This run uses the ASAP7 PDK with modified .lib files. The gates' delay, capacitance and power values were changed, so the results differ from those of the original ASAP7. The other PDK files (.lef, .gds, wire RC) are unchanged.

## src/rtl/mem_arbiter.sv

```systemverilog
// mem_arbiter: two-client (i-cache / d-cache) arbiter in front of a 64-bit
// burst memory. Each client transaction is one 256-bit line moved as four
// 64-bit beats. A single line register serves as the fill buffer for reads
// and the holding buffer for d-cache writebacks.
module mem_arbiter (
  input  logic         clk,
  input  logic         rst,
  // i-cache side
  input  logic         i_pmem_read,
  input  logic [31:0]  i_pmem_address,
  output logic [255:0] i_pmem_rdata,
  output logic         i_pmem_resp,
  // d-cache side
  input  logic         d_pmem_read,
  input  logic         d_pmem_write,
  input  logic [31:0]  d_pmem_address,
  input  logic [255:0] d_pmem_wdata,
  output logic [255:0] d_pmem_rdata,
  output logic         d_pmem_resp,
  // physical memory side
  output logic         pmem_read,
  output logic         pmem_write,
  output logic [31:0]  pmem_address,
  output logic [63:0]  pmem_wdata,
  input  logic [63:0]  pmem_rdata,
  input  logic         pmem_resp
);

  typedef enum logic [2:0] {
    IDLE    = 3'd0,
    I_READ  = 3'd1,
    D_READ  = 3'd2,
    D_WRITE = 3'd3,
    DONE    = 3'd4
  } state_t;

  state_t         state;
  logic [1:0]     beat_cnt;
  logic [1:0]     beat_nxt;
  logic [255:0]   line;
  logic           owner_d;     // client being served: 1 = d-cache, 0 = i-cache
  logic           last_tie_d;  // winner of the most recent contested grant
  logic           d_req;
  logic           tie;
  logic           grant_d;
  logic [31:0]    grant_addr;

  // Both clients read their fill line from the shared line register.
  assign i_pmem_rdata = line;
  assign d_pmem_rdata = line;

  // Grant decision for IDLE. The priority pointer only moves on contested
  // grants, so an uncontested grant does not disturb the alternation between
  // simultaneous requests. Reset value 0 means "i won last", so d wins first.
  always_comb begin
    d_req    = d_pmem_read | d_pmem_write;
    tie      = i_pmem_read & d_req;
    beat_nxt = beat_cnt + 2'd1;
    if (tie) begin
      grant_d = ~last_tie_d;
    end else begin
      grant_d = d_req;
    end
    if (grant_d) begin
      grant_addr = d_pmem_address & 32'hFFFF_FFE0;
    end else begin
      grant_addr = i_pmem_address & 32'hFFFF_FFE0;
    end
  end

  // Main FSM: arbitration, burst sequencing, line capture and registered outputs.
  always_ff @(posedge clk or posedge rst) begin
    if (rst) begin
      state        <= IDLE;
      beat_cnt     <= 2'd0;
      line         <= 256'd0;
      owner_d      <= 1'b0;
      last_tie_d   <= 1'b0;
      i_pmem_resp  <= 1'b0;
      d_pmem_resp  <= 1'b0;
      pmem_read    <= 1'b0;
      pmem_write   <= 1'b0;
      pmem_address <= 32'd0;
      pmem_wdata   <= 64'd0;
    end else begin
      case (state)
        IDLE: begin
          i_pmem_resp <= 1'b0;
          d_pmem_resp <= 1'b0;
          if (i_pmem_read || d_req) begin
            beat_cnt     <= 2'd0;
            owner_d      <= grant_d;
            pmem_address <= grant_addr;
            if (tie) begin
              last_tie_d <= grant_d;
            end
            if (grant_d && d_pmem_write) begin
              // Write takes precedence when the d-cache raises both strobes.
              state      <= D_WRITE;
              pmem_write <= 1'b1;
              line       <= d_pmem_wdata;
              pmem_wdata <= d_pmem_wdata[63:0];
            end else if (grant_d) begin
              state     <= D_READ;
              pmem_read <= 1'b1;
            end else begin
              state     <= I_READ;
              pmem_read <= 1'b1;
            end
          end
        end

        I_READ, D_READ: begin
          if (pmem_resp) begin
            line[{beat_cnt, 6'd0} +: 64] <= pmem_rdata;
            beat_cnt <= beat_nxt;
            if (beat_cnt == 2'd3) begin
              state       <= DONE;
              pmem_read   <= 1'b0;
              i_pmem_resp <= ~owner_d;
              d_pmem_resp <= owner_d;
            end
          end
        end

        D_WRITE: begin
          if (pmem_resp) begin
            beat_cnt <= beat_nxt;
            if (beat_cnt == 2'd3) begin
              state       <= DONE;
              pmem_write  <= 1'b0;
              d_pmem_resp <= 1'b1;
            end else begin
              // Present the next beat as soon as the current one is accepted.
              pmem_wdata <= line[{beat_nxt, 6'd0} +: 64];
            end
          end
        end

        DONE: begin
          i_pmem_resp <= 1'b0;
          d_pmem_resp <= 1'b0;
          state       <= IDLE;
        end

        default: begin
          state       <= IDLE;
          pmem_read   <= 1'b0;
          pmem_write  <= 1'b0;
          i_pmem_resp <= 1'b0;
          d_pmem_resp <= 1'b0;
        end
      endcase
    end
  end

endmodule

```

## config.mk

```make
export PLATFORM = asap7
export DESIGN_NAME = mem_arbiter
export DESIGN_NICKNAME = d
export VERILOG_FILES = /design/src/rtl/mem_arbiter.sv
export SDC_FILE = /design/constraint.sdc
export NUM_CORES = 1
export LEC_CHECK = 0
export BUFFER_PORTS_ARGS = -buffer_cell BUFx2_ASAP7_75t_R
export CAP_MARGIN = 20
export CORE_AREA = 1.2 1.2 33.6 33.8
export CORNER = WC
export CTS_BUF_LIST = BUFx4_ASAP7_75t_R
export DETAILED_ROUTE_END_ITERATION = 10
export DIE_AREA = 0 0 34.8 35
export GPL_TIMING_DRIVEN = 0
export PLACE_DENSITY_LB_ADDON = 0.2
export REMOVE_ABC_BUFFERS = 1
export SLEW_MARGIN = 20
export SYNTH_ARGS = -nofsm -noshare
export SYNTH_HDL_FRONTEND = slang
export SYNTH_SLANG_ARGS = --single-unit
export WC_NLDM_LIB_FILES = /design/modified/asap7sc7p5t_AO_RVT_SS_nldm_211120.lib /design/modified/asap7sc7p5t_INVBUF_RVT_SS_nldm_220122.lib /design/modified/asap7sc7p5t_OA_RVT_SS_nldm_211120.lib /design/modified/asap7sc7p5t_SIMPLE_RVT_SS_nldm_211120.lib /design/modified/asap7sc7p5t_SEQ_RVT_SS_nldm_220123.lib
```

## constraint.sdc

```tcl
# times in ps, capacitances in fF
create_clock -name clk -period 2240 [get_ports clk]
set_clock_uncertainty 10 [all_clocks]
set_input_delay 112 -clock clk [delete_from_list [all_inputs] [get_ports clk]]
set_output_delay 112 -clock clk [all_outputs]
set_load 1 [all_outputs]
```

## asap7_excerpts/config.mk

```make
# From asap7/config.mk (excerpt)
# The design's config.mk overrides what is set with ?=.
export DONT_USE_CELLS          = *x1p*_ASAP7* *xp*_ASAP7*
export DONT_USE_CELLS          += SDF* ICG*
export MIN_ROUTING_LAYER       ?= M2
export MIN_CLK_ROUTING_LAYER   ?= M4
export MAX_ROUTING_LAYER       ?= M7
```

## asap7_excerpts/tech.lef

```lef
# From asap7/lef/asap7_tech_1x_201209.lef (excerpt)
LAYER M1
  TYPE ROUTING ;
  DIRECTION VERTICAL ;
  PITCH 0.036 ;
  WIDTH 0.018 ;
END M1
LAYER M2
  TYPE ROUTING ;
  DIRECTION HORIZONTAL ;
  WIDTH 0.018 ;
  PITCH 0.045 0.036 ;
END M2
LAYER M3
  TYPE ROUTING ;
  DIRECTION VERTICAL ;
  PITCH 0.036 ;
  WIDTH 0.018 ;
END M3
LAYER M4
  TYPE ROUTING ;
  DIRECTION HORIZONTAL ;
  PITCH 0.048 ;
  WIDTH 0.024 ;
END M4
LAYER M5
  TYPE ROUTING ;
  DIRECTION VERTICAL ;
  PITCH 0.048 ;
  WIDTH 0.024 ;
END M5
LAYER M6
  TYPE ROUTING ;
  DIRECTION HORIZONTAL ;
  PITCH 0.064 ;
  WIDTH 0.032 ;
END M6
LAYER M7
  TYPE ROUTING ;
  DIRECTION VERTICAL ;
  PITCH 0.064 ;
  WIDTH 0.032 ;
  TYPE ROUTING ;
  DIRECTION VERTICAL ;
END M7
# From asap7/lef/asap7sc7p5t_28_R_1x_220121a.lef (excerpt)
SITE asap7sc7p5t
  CLASS CORE ;
  SIZE 0.054 BY 0.270 ;
END asap7sc7p5t
```

## asap7_excerpts/setRC.tcl

```tcl
# From asap7/setRC.tcl (excerpt)
# kohm/um and fF/um, for estimates until the routed wires are extracted.
set_layer_rc -layer M2 -resistance 4.62311E-02 -capacitance 1.84542E-01
set_layer_rc -layer M3 -resistance 3.63251E-02 -capacitance 1.53955E-01
set_layer_rc -layer M4 -resistance 2.03083E-02 -capacitance 1.89434E-01
set_layer_rc -layer M5 -resistance 1.93005E-02 -capacitance 1.71593E-01
set_layer_rc -layer M6 -resistance 1.18619E-02 -capacitance 1.76146E-01
set_layer_rc -layer M7 -resistance 1.25311E-02 -capacitance 1.47030E-01
set_wire_rc -signal -resistance 3.23151E-02 -capacitance 1.73323E-01
set_wire_rc -clock -resistance 5.13971E-02 -capacitance 1.44549E-01
```

## asap7_excerpts/modified/cells.lib

```liberty
/* modified .lib (not the original values) */
/* An excerpt, not the whole library; the values are the modified ones that the flow read. Cells:
   for some kinds of gate, the type with the most total area after synthesis. It also covers part of
   the worst setup path after layout. Delay tables are given for some arcs of that path, cut to the
   rows and columns near its slews and loads. Where several tables fit an arc's edges, the slowest
   sets its delay; tables that set no delay on this path are left out. Further tables are examples,
   with their first few index points only. All files have the units and conditions of the first.
   Everything else is left out. */
/* /design/modified/asap7sc7p5t_AO_RVT_SS_nldm_211120.lib (modified) */
library (asap7sc7p5t_AO_RVT_SS_nldm_211120) {
  delay_model : table_lookup;
  capacitive_load_unit (1,ff);
  leakage_power_unit : "1pW";
  time_unit : "1ps";
  voltage_unit : "1V";
  input_threshold_pct_fall : 50;
  input_threshold_pct_rise : 50;
  nom_voltage : 0.63;
  output_threshold_pct_fall : 50;
  output_threshold_pct_rise : 50;
  slew_lower_threshold_pct_fall : 10;
  slew_lower_threshold_pct_rise : 10;
  slew_upper_threshold_pct_fall : 90;
  slew_upper_threshold_pct_rise : 90;
  lu_table_template (delay_template_7x7_x1) {
    variable_1 : input_net_transition;
    variable_2 : total_output_net_capacitance;
  }
  cell (AO21x1_ASAP7_75t_R) {
    area : 0.08748;
    leakage_power () {
      value : 1372.19;
    }
    pin (Y) {
      direction : output;
      function : "(A1 * A2) + (B)";
      max_capacitance : 46.08;
      timing () {
        related_pin : "A1";
        timing_sense : positive_unate;
        timing_type : combinational;
        cell_rise (delay_template_7x7_x1) {
          index_1 ("5, 10, 20");
          index_2 ("0.72, 1.44, 2.88");
          values ( \
            "36.0597, 43.7329, 57.8701", \
            "37.905, 45.5828, 59.7179", \
            "41.474, 49.1017, 63.2415" \
          );
        }
      }
    }
    pin (A1) {
      direction : input;
      capacitance : 0.488781;
      rise_capacitance : 0.488781;
      fall_capacitance : 0.481707;
    }
    pin (A2) {
      direction : input;
      capacitance : 0.501839;
      rise_capacitance : 0.501613;
      fall_capacitance : 0.501839;
    }
    pin (B) {
      direction : input;
      capacitance : 0.502684;
      rise_capacitance : 0.499074;
      fall_capacitance : 0.502684;
    }
  }
}
/* /design/modified/asap7sc7p5t_INVBUF_RVT_SS_nldm_220122.lib (modified) */
library (asap7sc7p5t_INVBUF_RVT_SS_nldm_211120) {
  lu_table_template (delay_template_7x7_x1) {
    variable_1 : input_net_transition;
    variable_2 : total_output_net_capacitance;
  }
  cell (BUFx2_ASAP7_75t_R) {
    area : 0.0729;
    leakage_power () {
      value : 2093.35;
    }
    pin (Y) {
      direction : output;
      function : "A";
      max_capacitance : 92.16;
    }
    pin (A) {
      direction : input;
      capacitance : 0.34442;
      rise_capacitance : 0.34442;
      fall_capacitance : 0.344335;
    }
  }
  cell (BUFx6f_ASAP7_75t_R) {
    area : 0.1458;
    pin (Y) {
      direction : output;
      function : "A";
      max_capacitance : 184.32;
      timing () {
        related_pin : "A";
        timing_sense : positive_unate;
        timing_type : combinational;
        cell_rise (delay_template_7x7_x1) {
          index_1 ("20, 40, 80");
          index_2 ("2.88, 5.76, 11.52");
          values ( \
            "33.6565, 38.502, 47.098", \
            "42.1563, 46.971, 55.6908", \
            "54.1325, 59.1981, 68.0418" \
          );
        }
      }
    }
    pin (A) {
      direction : input;
      capacitance : 0.761083;
      rise_capacitance : 0.761083;
      fall_capacitance : 0.760254;
    }
  }
  cell (INVx1_ASAP7_75t_R) {
    area : 0.04374;
    leakage_power () {
      value : 841.518;
    }
    pin (Y) {
      direction : output;
      function : "!A";
      max_capacitance : 46.08;
      timing () {
        related_pin : "A";
        timing_sense : negative_unate;
        timing_type : combinational;
        cell_rise (delay_template_7x7_x1) {
          index_1 ("5, 10, 20");
          index_2 ("0.72, 1.44, 2.88");
          values ( \
            "12.8175, 18.8641, 30.8035", \
            "15.1001, 21.1884, 33.1415", \
            "19.6209, 25.8372, 37.8171" \
          );
        }
      }
    }
    pin (A) {
      direction : input;
      capacitance : 0.463013;
      rise_capacitance : 0.463013;
      fall_capacitance : 0.46249;
    }
  }
}
/* /design/modified/asap7sc7p5t_OA_RVT_SS_nldm_211120.lib (modified) */
library (asap7sc7p5t_OA_RVT_SS_nldm_211120) {
  lu_table_template (delay_template_7x7_x1) {
    variable_1 : input_net_transition;
    variable_2 : total_output_net_capacitance;
  }
  power_lut_template (power_template_7x7_x1) {
    variable_1 : input_transition_time;
    variable_2 : total_output_net_capacitance;
  }
  cell (OA21x2_ASAP7_75t_R) {
    area : 0.10206;
    leakage_power () {
      value : 1821.85;
    }
    pin (Y) {
      direction : output;
      function : "(A1 * B) + (A2 * B)";
      max_capacitance : 92.16;
      timing () {
        related_pin : "B";
        timing_sense : positive_unate;
        timing_type : combinational;
        when : "(A1 * !A2)";
        cell_rise (delay_template_7x7_x1) {
          index_1 ("20, 40");
          index_2 ("1.44, 2.88, 5.76");
          values ( \
            "33.1237, 38.5699, 48.0957", \
            "37.7762, 43.2192, 52.7434" \
          );
        }
      }
      internal_power () {
        related_pin : "B";
        when : "(!A1 * A2)";
        rise_power (power_template_7x7_x1) {
          index_1 ("5, 10");
          index_2 ("1.44, 2.88, 5.76");
          values ( \
            "0.202351, 0.21124, 0.219522", \
            "0.19952, 0.208096, 0.216521" \
          );
        }
      }
    }
    pin (A1) {
      direction : input;
      capacitance : 0.466835;
      rise_capacitance : 0.462581;
      fall_capacitance : 0.466835;
    }
    pin (A2) {
      direction : input;
      capacitance : 0.494061;
      rise_capacitance : 0.494061;
      fall_capacitance : 0.493352;
    }
    pin (B) {
      direction : input;
      capacitance : 0.483763;
      rise_capacitance : 0.483763;
      fall_capacitance : 0.478248;
    }
  }
}
/* /design/modified/asap7sc7p5t_SIMPLE_RVT_SS_nldm_211120.lib (modified) */
library (asap7sc7p5t_SIMPLE_RVT_SS_nldm_211120) {
  lu_table_template (delay_template_7x7_x1) {
    variable_1 : input_net_transition;
    variable_2 : total_output_net_capacitance;
  }
  power_lut_template (power_template_7x7_x1) {
    variable_1 : input_transition_time;
    variable_2 : total_output_net_capacitance;
  }
  cell (AND3x1_ASAP7_75t_R) {
    area : 0.08748;
    leakage_power () {
      value : 1040.38;
    }
    pin (Y) {
      direction : output;
      function : "(A * B * C)";
      max_capacitance : 46.08;
      timing () {
        related_pin : "C";
        timing_sense : positive_unate;
        timing_type : combinational;
        cell_rise (delay_template_7x7_x1) {
          index_1 ("20, 40, 80");
          index_2 ("0.72, 1.44");
          values ( \
            "50.9434, 58.9268", \
            "56.078, 64.0923", \
            "64.384, 72.6229" \
          );
        }
      }
    }
    pin (A) {
      direction : input;
      capacitance : 0.521235;
      rise_capacitance : 0.519694;
      fall_capacitance : 0.521235;
    }
    pin (B) {
      direction : input;
      capacitance : 0.485576;
      rise_capacitance : 0.485576;
      fall_capacitance : 0.476885;
    }
    pin (C) {
      direction : input;
      capacitance : 0.484826;
      rise_capacitance : 0.484826;
      fall_capacitance : 0.474455;
    }
  }
  cell (NAND2x1_ASAP7_75t_R) {
    area : 0.08748;
    leakage_power () {
      value : 948.507;
    }
    pin (Y) {
      direction : output;
      function : "(!A) + (!B)";
      max_capacitance : 46.08;
      timing () {
        related_pin : "B";
        timing_sense : negative_unate;
        timing_type : combinational;
        cell_rise (delay_template_7x7_x1) {
          index_1 ("20, 40");
          index_2 ("0.72, 1.44");
          values ( \
            "16.4951, 20.9805", \
            "21.7192, 27.6244" \
          );
        }
      }
      internal_power () {
        related_pin : "B";
        rise_power (power_template_7x7_x1) {
          index_1 ("5, 10");
          index_2 ("0.72, 1.44, 2.88");
          values ( \
            "0.264766, 0.273048, 0.279072", \
            "0.253892, 0.264262, 0.271444" \
          );
        }
      }
    }
    pin (A) {
      direction : input;
      capacitance : 0.647429;
      rise_capacitance : 0.647429;
      fall_capacitance : 0.624694;
    }
    pin (B) {
      direction : input;
      capacitance : 0.647111;
      rise_capacitance : 0.647046;
      fall_capacitance : 0.647111;
    }
  }
  cell (NOR2x1_ASAP7_75t_R) {
    area : 0.08748;
    leakage_power () {
      value : 811.518;
    }
    pin (Y) {
      direction : output;
      function : "(!A * !B)";
      max_capacitance : 46.08;
      timing () {
        related_pin : "B";
        timing_sense : negative_unate;
        timing_type : combinational;
        cell_rise (delay_template_7x7_x1) {
          index_1 ("20, 40");
          index_2 ("2.88, 5.76");
          values ( \
            "29.09, 46.5436", \
            "35.1123, 52.5502" \
          );
        }
      }
    }
    pin (A) {
      direction : input;
      capacitance : 0.676948;
      rise_capacitance : 0.657426;
      fall_capacitance : 0.676948;
    }
    pin (B) {
      direction : input;
      capacitance : 0.688071;
      rise_capacitance : 0.688071;
      fall_capacitance : 0.68683;
    }
  }
  cell (OR3x1_ASAP7_75t_R) {
    area : 0.08748;
    leakage_power () {
      value : 1297.88;
    }
    pin (Y) {
      direction : output;
      function : "(A) + (B) + (C)";
      max_capacitance : 46.08;
      timing () {
        related_pin : "A";
        timing_sense : positive_unate;
        timing_type : combinational;
        cell_rise (delay_template_7x7_x1) {
          index_1 ("5, 10");
          index_2 ("0.72, 1.44");
          values ( \
            "30.6088, 38.363", \
            "33.3836, 41.1761" \
          );
        }
      }
    }
    pin (A) {
      direction : input;
      capacitance : 0.532704;
      rise_capacitance : 0.532704;
      fall_capacitance : 0.531986;
    }
    pin (B) {
      direction : input;
      capacitance : 0.495576;
      rise_capacitance : 0.48918;
      fall_capacitance : 0.495576;
    }
    pin (C) {
      direction : input;
      capacitance : 0.496081;
      rise_capacitance : 0.487415;
      fall_capacitance : 0.496081;
    }
  }
  cell (TIEHIx1_ASAP7_75t_R) {
    area : 0.04374;
    leakage_power () {
      value : 1.25266;
    }
    pin (H) {
      direction : output;
      function : "1";
    }
  }
  cell (XNOR2x2_ASAP7_75t_R) {
    area : 0.16038;
    leakage_power () {
      value : 4132.75;
    }
    pin (Y) {
      direction : output;
      function : "(A * B) + (!A * !B)";
      max_capacitance : 92.16;
      timing () {
        related_pin : "A";
        timing_sense : positive_unate;
        timing_type : combinational;
        when : "B";
        cell_rise (delay_template_7x7_x1) {
          index_1 ("5, 10");
          index_2 ("1.44, 2.88, 5.76");
          values ( \
            "30.2923, 35.8828, 45.5422", \
            "31.5495, 37.1419, 46.8022" \
          );
        }
      }
    }
    pin (A) {
      direction : input;
      capacitance : 0.649578;
      rise_capacitance : 0.648991;
      fall_capacitance : 0.649578;
    }
    pin (B) {
      direction : input;
      capacitance : 0.61833;
      rise_capacitance : 0.61833;
      fall_capacitance : 0.557027;
    }
  }
}
/* /design/modified/asap7sc7p5t_SEQ_RVT_SS_nldm_220123.lib (modified) */
library (asap7sc7p5t_SEQ_RVT_SS_nldm_220123) {
  lu_table_template (delay_template_7x7) {
    variable_1 : input_net_transition;
    variable_2 : total_output_net_capacitance;
  }
  power_lut_template (passive_power_template_7x1) {
    variable_1 : input_transition_time;
  }
  cell (DFFASRHQNx1_ASAP7_75t_R) {
    area : 0.37908;
    leakage_power () {
      value : 4444.87;
    }
    pin (QN) {
      direction : output;
      function : "IQN";
      max_capacitance : 46.08;
      timing () {
        related_pin : "CLK";
        timing_sense : non_unate;
        timing_type : rising_edge;
        cell_fall (delay_template_7x7) {
          index_1 ("20, 40");
          index_2 ("1.44, 2.88, 5.76");
          values ( \
            "107.61, 123.659, 146.875", \
            "115.411, 131.472, 154.672" \
          );
        }
      }
    }
    pin (CLK) {
      direction : input;
      capacitance : 0.390584;
      rise_capacitance : 0.390584;
      fall_capacitance : 0.390056;
      internal_power () {
        when : "(!D * !RESETN * !SETN * !QN)";
        rise_power (passive_power_template_7x1) {
          index_1 ("5, 10");
          values ( \
            "0.399064, 0.396108" \
          );
        }
      }
    }
    pin (D) {
      direction : input;
      capacitance : 0.47503;
      rise_capacitance : 0.47503;
      fall_capacitance : 0.469524;
    }
    pin (RESETN) {
      direction : input;
      capacitance : 0.633622;
      rise_capacitance : 0.633622;
      fall_capacitance : 0.630959;
    }
    pin (SETN) {
      direction : input;
      capacitance : 0.923769;
      rise_capacitance : 0.923769;
      fall_capacitance : 0.92331;
    }
    ff (IQN,IQNN) {
      clear : "!SETN";
      clocked_on : "CLK";
      next_state : "!D";
      preset : "!RESETN";
    }
  }
}
```

The following results are with the modified .lib, not the original.
== Cells and area after synthesis, for the excerpt's cell types ==
{| class="wikitable"
|+ Cells by type
! cell !! number !! area (um^2)
|-
| DFFASRHQNx1 || 358 || 135.711
|-
| NAND2x1 || 416 || 36.392
|-
| OA21x2 || 323 || 32.965
|-
| BUFx2 || 426 || 31.055
|-
| AO21x1 || 325 || 28.431
|-
| AND3x1 || 259 || 22.657
|-
| INVx1 || 392 || 17.146
|-
| OR3x1 || 68 || 5.949
|-
| NOR2x1 || 67 || 5.861
|-
| BUFx6f || 4 || 0.583
|-
| XNOR2x2 || 1 || 0.160
|-
| TIEHIx1 || 1 || 0.044
|-
| types not in the excerpt (17) || 277 || 30.399
|-
| all cells || 2917 || 347.354
|}

== Cell delays on the worst setup path of the routed design ==
With extracted wires. A load is pins plus wire; the timer also models wire resistance, so a delay can differ from the table's value at that load.

* Path kind: reg-to-reg
* Launch clock arrival: 201.1 ps

{| class="wikitable"
|+ Arcs
! cell !! arc !! edge in and out !! wire delay to the input (ps) !! input transition (ps) !! output load (fF) !! arc delay (ps) !! arrival at the output (ps)
|-
| DFFASRHQNx1 || CLK->QN || rise->fall || 0.0 || 26.7 || 4.06 || 135.5 || 336.6
|-
| BUFx6f || A->Y || fall->fall || 0.4 || 83.2 || 5.24 || 63.2 || 400.2
|-
| BUFx6f || A->Y || fall->fall || 1.5 || 25.8 || 6.49 || 44.6 || 446.4
|-
| BUFx6f || A->Y || fall->fall || 0.8 || 24.6 || 5.05 || 42.2 || 489.3
|-
| BUFx6f || A->Y || fall->fall || 0.6 || 21.4 || 6.35 || 42.4 || 532.3
|-
| BUFx6f || A->Y || fall->fall || 1.1 || 24.3 || 6.41 || 43.6 || 577.0
|-
| BUFx6f || A->Y || fall->fall || 1.5 || 24.9 || 4.89 || 42.0 || 620.5
|-
| NOR2x1 || B->Y || fall->rise || 1.3 || 21.5 || 3.80 || 34.9 || 656.7
|-
| BUFx6f || A->Y || rise->rise || 0.4 || 59.5 || 7.51 || 54.3 || 711.3
|-
| BUFx6f || A->Y || rise->rise || 2.1 || 35.1 || 8.49 || 47.3 || 760.7
|-
| BUFx6f || A->Y || rise->rise || 2.5 || 37.8 || 7.41 || 47.2 || 810.5
|-
| AND3x1 || C->Y || rise->rise || 2.1 || 33.8 || 0.90 || 56.5 || 869.1
|-
| OAI21x1 || A2->Y || rise->fall || 0.1 || 31.5 || 5.91 || 37.7 || 906.8
|-
| BUFx6f || A->Y || fall->fall || 0.2 || 97.8 || 7.02 || 68.6 || 975.6
|-
| BUFx6f || A->Y || fall->fall || 3.0 || 31.8 || 8.81 || 49.1 || 1027.7
|-
| BUFx6f || A->Y || fall->fall || 2.5 || 32.5 || 7.97 || 49.0 || 1079.3
|-
| BUFx6f || A->Y || fall->fall || 2.4 || 29.4 || 7.51 || 47.3 || 1129.0
|-
| BUFx6f || A->Y || fall->fall || 1.4 || 27.4 || 8.37 || 47.0 || 1177.3
|-
| NAND2x1 || B->Y || fall->rise || 2.6 || 30.9 || 0.71 || 19.3 || 1199.3
|-
| OA21x2 || B->Y || rise->rise || 0.1 || 31.0 || 0.67 || 32.7 || 1232.1
|}

* Data arrival time: 1232.1 ps
* Required time: 2400.9 ps
* Setup slack: 1168.8 ps

The following results are with the modified .lib, not the original.
==> flow_summary.json <==
{
  "outcome": "finished clean",
  "multiInputGateArea_um2": 157,
  "whs_ps": 31.0,
  "placed_area_um2": 447,
  "grt-ovfl-total": 0,
  "regArea_um2": 136,
  "cts_resized": 0,
  "worst_pin_slew_ps": 202,
  "initial_core_util_pct": 33.1,
  "layout-drive-gt1-share_pct": 54.8,
  "grt_pass1_wl_um": 19400,
  "die_h_um": 35,
  "synth_ff_type": "DFFASRHQNx1",
  "ys_types": 29,
  "maxCapViolations": 0,
  "root_buffer": "BUFx4",
  "critPathMaxStageDelay_ps": 136,
  "vias_per_cell": 6.82,
  "post-place-cells": 4310,
  "clk_latency_ps": 208,
  "crit_path_cell_trace": "BUFx6f -> BUFx6f -> BUFx6f -> BUFx6f -> BUFx6f -> BUFx6f -> NOR2x1 -> BUFx6f -> BUFx6f -> BUFx6f -> AND3x1 -> OAI21x1 -> BUFx6f -> BUFx6f -> BUFx6f -> BUFx6f -> BUFx6f -> NAND2x1 -> OA21x2",
  "critPathMostFrequentCell": "BUFx6f",
  "slew_headroom_pct": 36.8,
  "ant_nets": 0,
  "fillers": 5799,
  "rsz0062_at_grt": "no",
  "crit-reg2reg-launch": "beat_cnt[0]",
  "cts_sinks": 358,
  "cp_top_family": "buffers and inverters",
  "layout_min_cycle_time_ps": 1071,
  "fin_cells": 5363,
  "grt_use_total_pct": 12.7,
  "grt_pass1_vias": 32400,
  "post-route-period-util_pct": 47.8,
  "drc": 0,
  "pre_cts_ws_ps": 1188,
  "port_buffers": 986,
  "ys_ff_latch": 358,
  "cp.required_ps": 2401,
  "crit_fanout": 10,
  "power_density_mw_per_mm2": 3820,
  "final-setup-viol-count": 0,
  "clkTransAtPathRegs_ps": 30,
  "critPathLaunchType": "flip-flop",
  "dr.pass1.iters": 4,
  "setup_ws_ps": 1169,
  "vias": 36600,
  "rows": 120,
  "r2r-end": "d_pmem_rdata[249]",
  "hold_path_class": "input port to flip-flop",
  "final_cell_mix": "BUFx2 (1883), NAND2x1 (416), INVx1 (391)",
  "synthArstFlopShare_pct": 100,
  "layout-area-overhead-vs-synth_pct": 51.9,
  "synth_cells": 2917,
  "nNetsFinal": 5390,
  "yosysSeqAreaShare_pct": 39.1,
  "clk_path_buf_depth": 3,
  "drtIter0Drc": 618,
  "wl_um": 13500,
  "grt_max_degree": 33,
  "antenna_cells": 0,
  "worstSetupPathType": "flip-flop to flip-flop",
  "syn_area_per_cell_um2": 0.119,
  "design_area_um2": 528,
  "layout_commonest_cell": "BUFx2",
  "leakage_nw": 5870,
  "cts_hold_buf": 858,
  "endpoint": "d_pmem_rdata[249]",
  "dieArea_mm2": 0.00122,
  "peakVddDrop_mv": 1.87,
  "design.core.area_mm2": 0.00105,
  "htree_levels": 3,
  "die_x_um": 34.8,
  "crit_arrival_ps": 1232,
  "gp_congestion": 0.570,
  "slew_violations": 0,
  "setup.reg_to_reg.worst_slack_ps": 1169,
  "ys_warn_count": 1,
  "ff2ff_path_depth": 19,
  "worstSetupPathDepth": 19,
  "io_pins": 1002,
  "fmax_ghz": 0.934,
  "power.total_mw": 2.01,
  "critPathSlowestCell": "DFFASRHQNx1",
  "cp-startpoint": "beat_cnt[0]",
  "cts-buffers-inserted": 92,
  "syn_area_um2": 347,
  "hpwl_um": 10400,
  "final-hold-violation-count": 0,
  "path_buf_inv": 14,
  "cp-end-kind": "flip-flop",
  "cts_tree": "done",
  "post_drt_wl_per_cell_um": 2.52,
  "postCtsSetupBuffers": 0
}
==> area by class of cell <==
class | count | area share [%]
inverters | 393 | 3.28
clock buffers | 140 | 2.71
repair buffers | 2117 | 33.6
well taps | 301 | 1.66
tie cells | 363 | 3.01
multi-input cells | 1675 | 29.8
clock inverters | 16 | 0.193
flip-flops and latches | 358 | 25.7
==> registers in the layout (all words and copies together), names as in the netlist, 2 cells and up <==
| name | cells |
|---|---|
| beat_cnt | 2 |
| d_pmem_rdata | 256 |
| pmem_address | 27 |
| pmem_wdata | 64 |
| state | 3 |
==> metal layers <==
metal	track usage, %	vias to the layer above	wire, um
M1	-	13100	-
M2	28.5	19900	4720
M3	25.2	2945	6250
M4	4.90	674	1850
M5	3.93	4	674
M6	0	0	5
M7	0	-	0
==> stage by stage <==
stage                     util [%]  setup TNS, ps
after global routing          50.4              0
after floorplan                  -         -59513
final                         50.4              0
after global placement        38.8        -610491
after CTS                     50.1              0
after detailed placement      42.7              0
==> how the worst min path moves through the flow <==
stage / startpoint / endpoint / slack [ps] / depth (start not counted)
floorplan: owner_d / owner_d / 81 / 1
global placement: owner_d / owner_d / 87 / 1
global route: d_pmem_address[24] / pmem_address[24] / 0.7 / 6
finish: i_pmem_read / pmem_write / 31 / 5
CTS: d_pmem_wdata[132] / d_pmem_rdata[132] / 0.05 / 4
detailed placement: owner_d / owner_d / 87 / 1
==> power by group <==
group	leakage [nW]	total [mW]	internal (mW)	switching, mW
Sequential	1020	0.574	0.518	0.0557
Combinational	4580	1.28	0.819	0.453
Clock	272	0.163	0.106	0.0565
Total	5870	2.01	1.44	0.565
==> cell usage after synthesis, drive strengths merged, types with 2 or more instances <==
master / count / area (um2)
OAI21: 4 / 0.467
OR3: 68 / 5.95
AND3: 259 / 22.7
AO21: 325 / 28.4
BUF: 489 / 36.9
OA211: 159 / 18.5
AO32: 2 / 0.233
NOR2: 68 / 6.01
AOI21: 29 / 3.38
OAI22: 2 / 0.292
INV: 393 / 17.2
NAND2: 416 / 36.4
DFFASRHQN: 358 / 136
OA21: 323 / 33.0
AND2: 12 / 1.11
AO221: 2 / 0.292
AND4: 2 / 0.204
==> worst min-delay path: cells and delay by family <==
family / cells / cell delay [ps]
buffers and inverters: 2 / 65
AOI/OAI and AO/OA: 3 / 99
==> kinds of logic after synthesis <==
logic type                count (synthesis)  share of synthesized area, %
buffers and inverters                   882                          15.6
xor gates and xnor gates                  2                        0.0923
other                                     2                        0.0252
and+or+nand+nor                         826                          20.8
AOI/OAI and AO/OA                       847                          24.4
DFF                                     358                          39.1
Note: power is estimated with default switching activity, not from simulation.
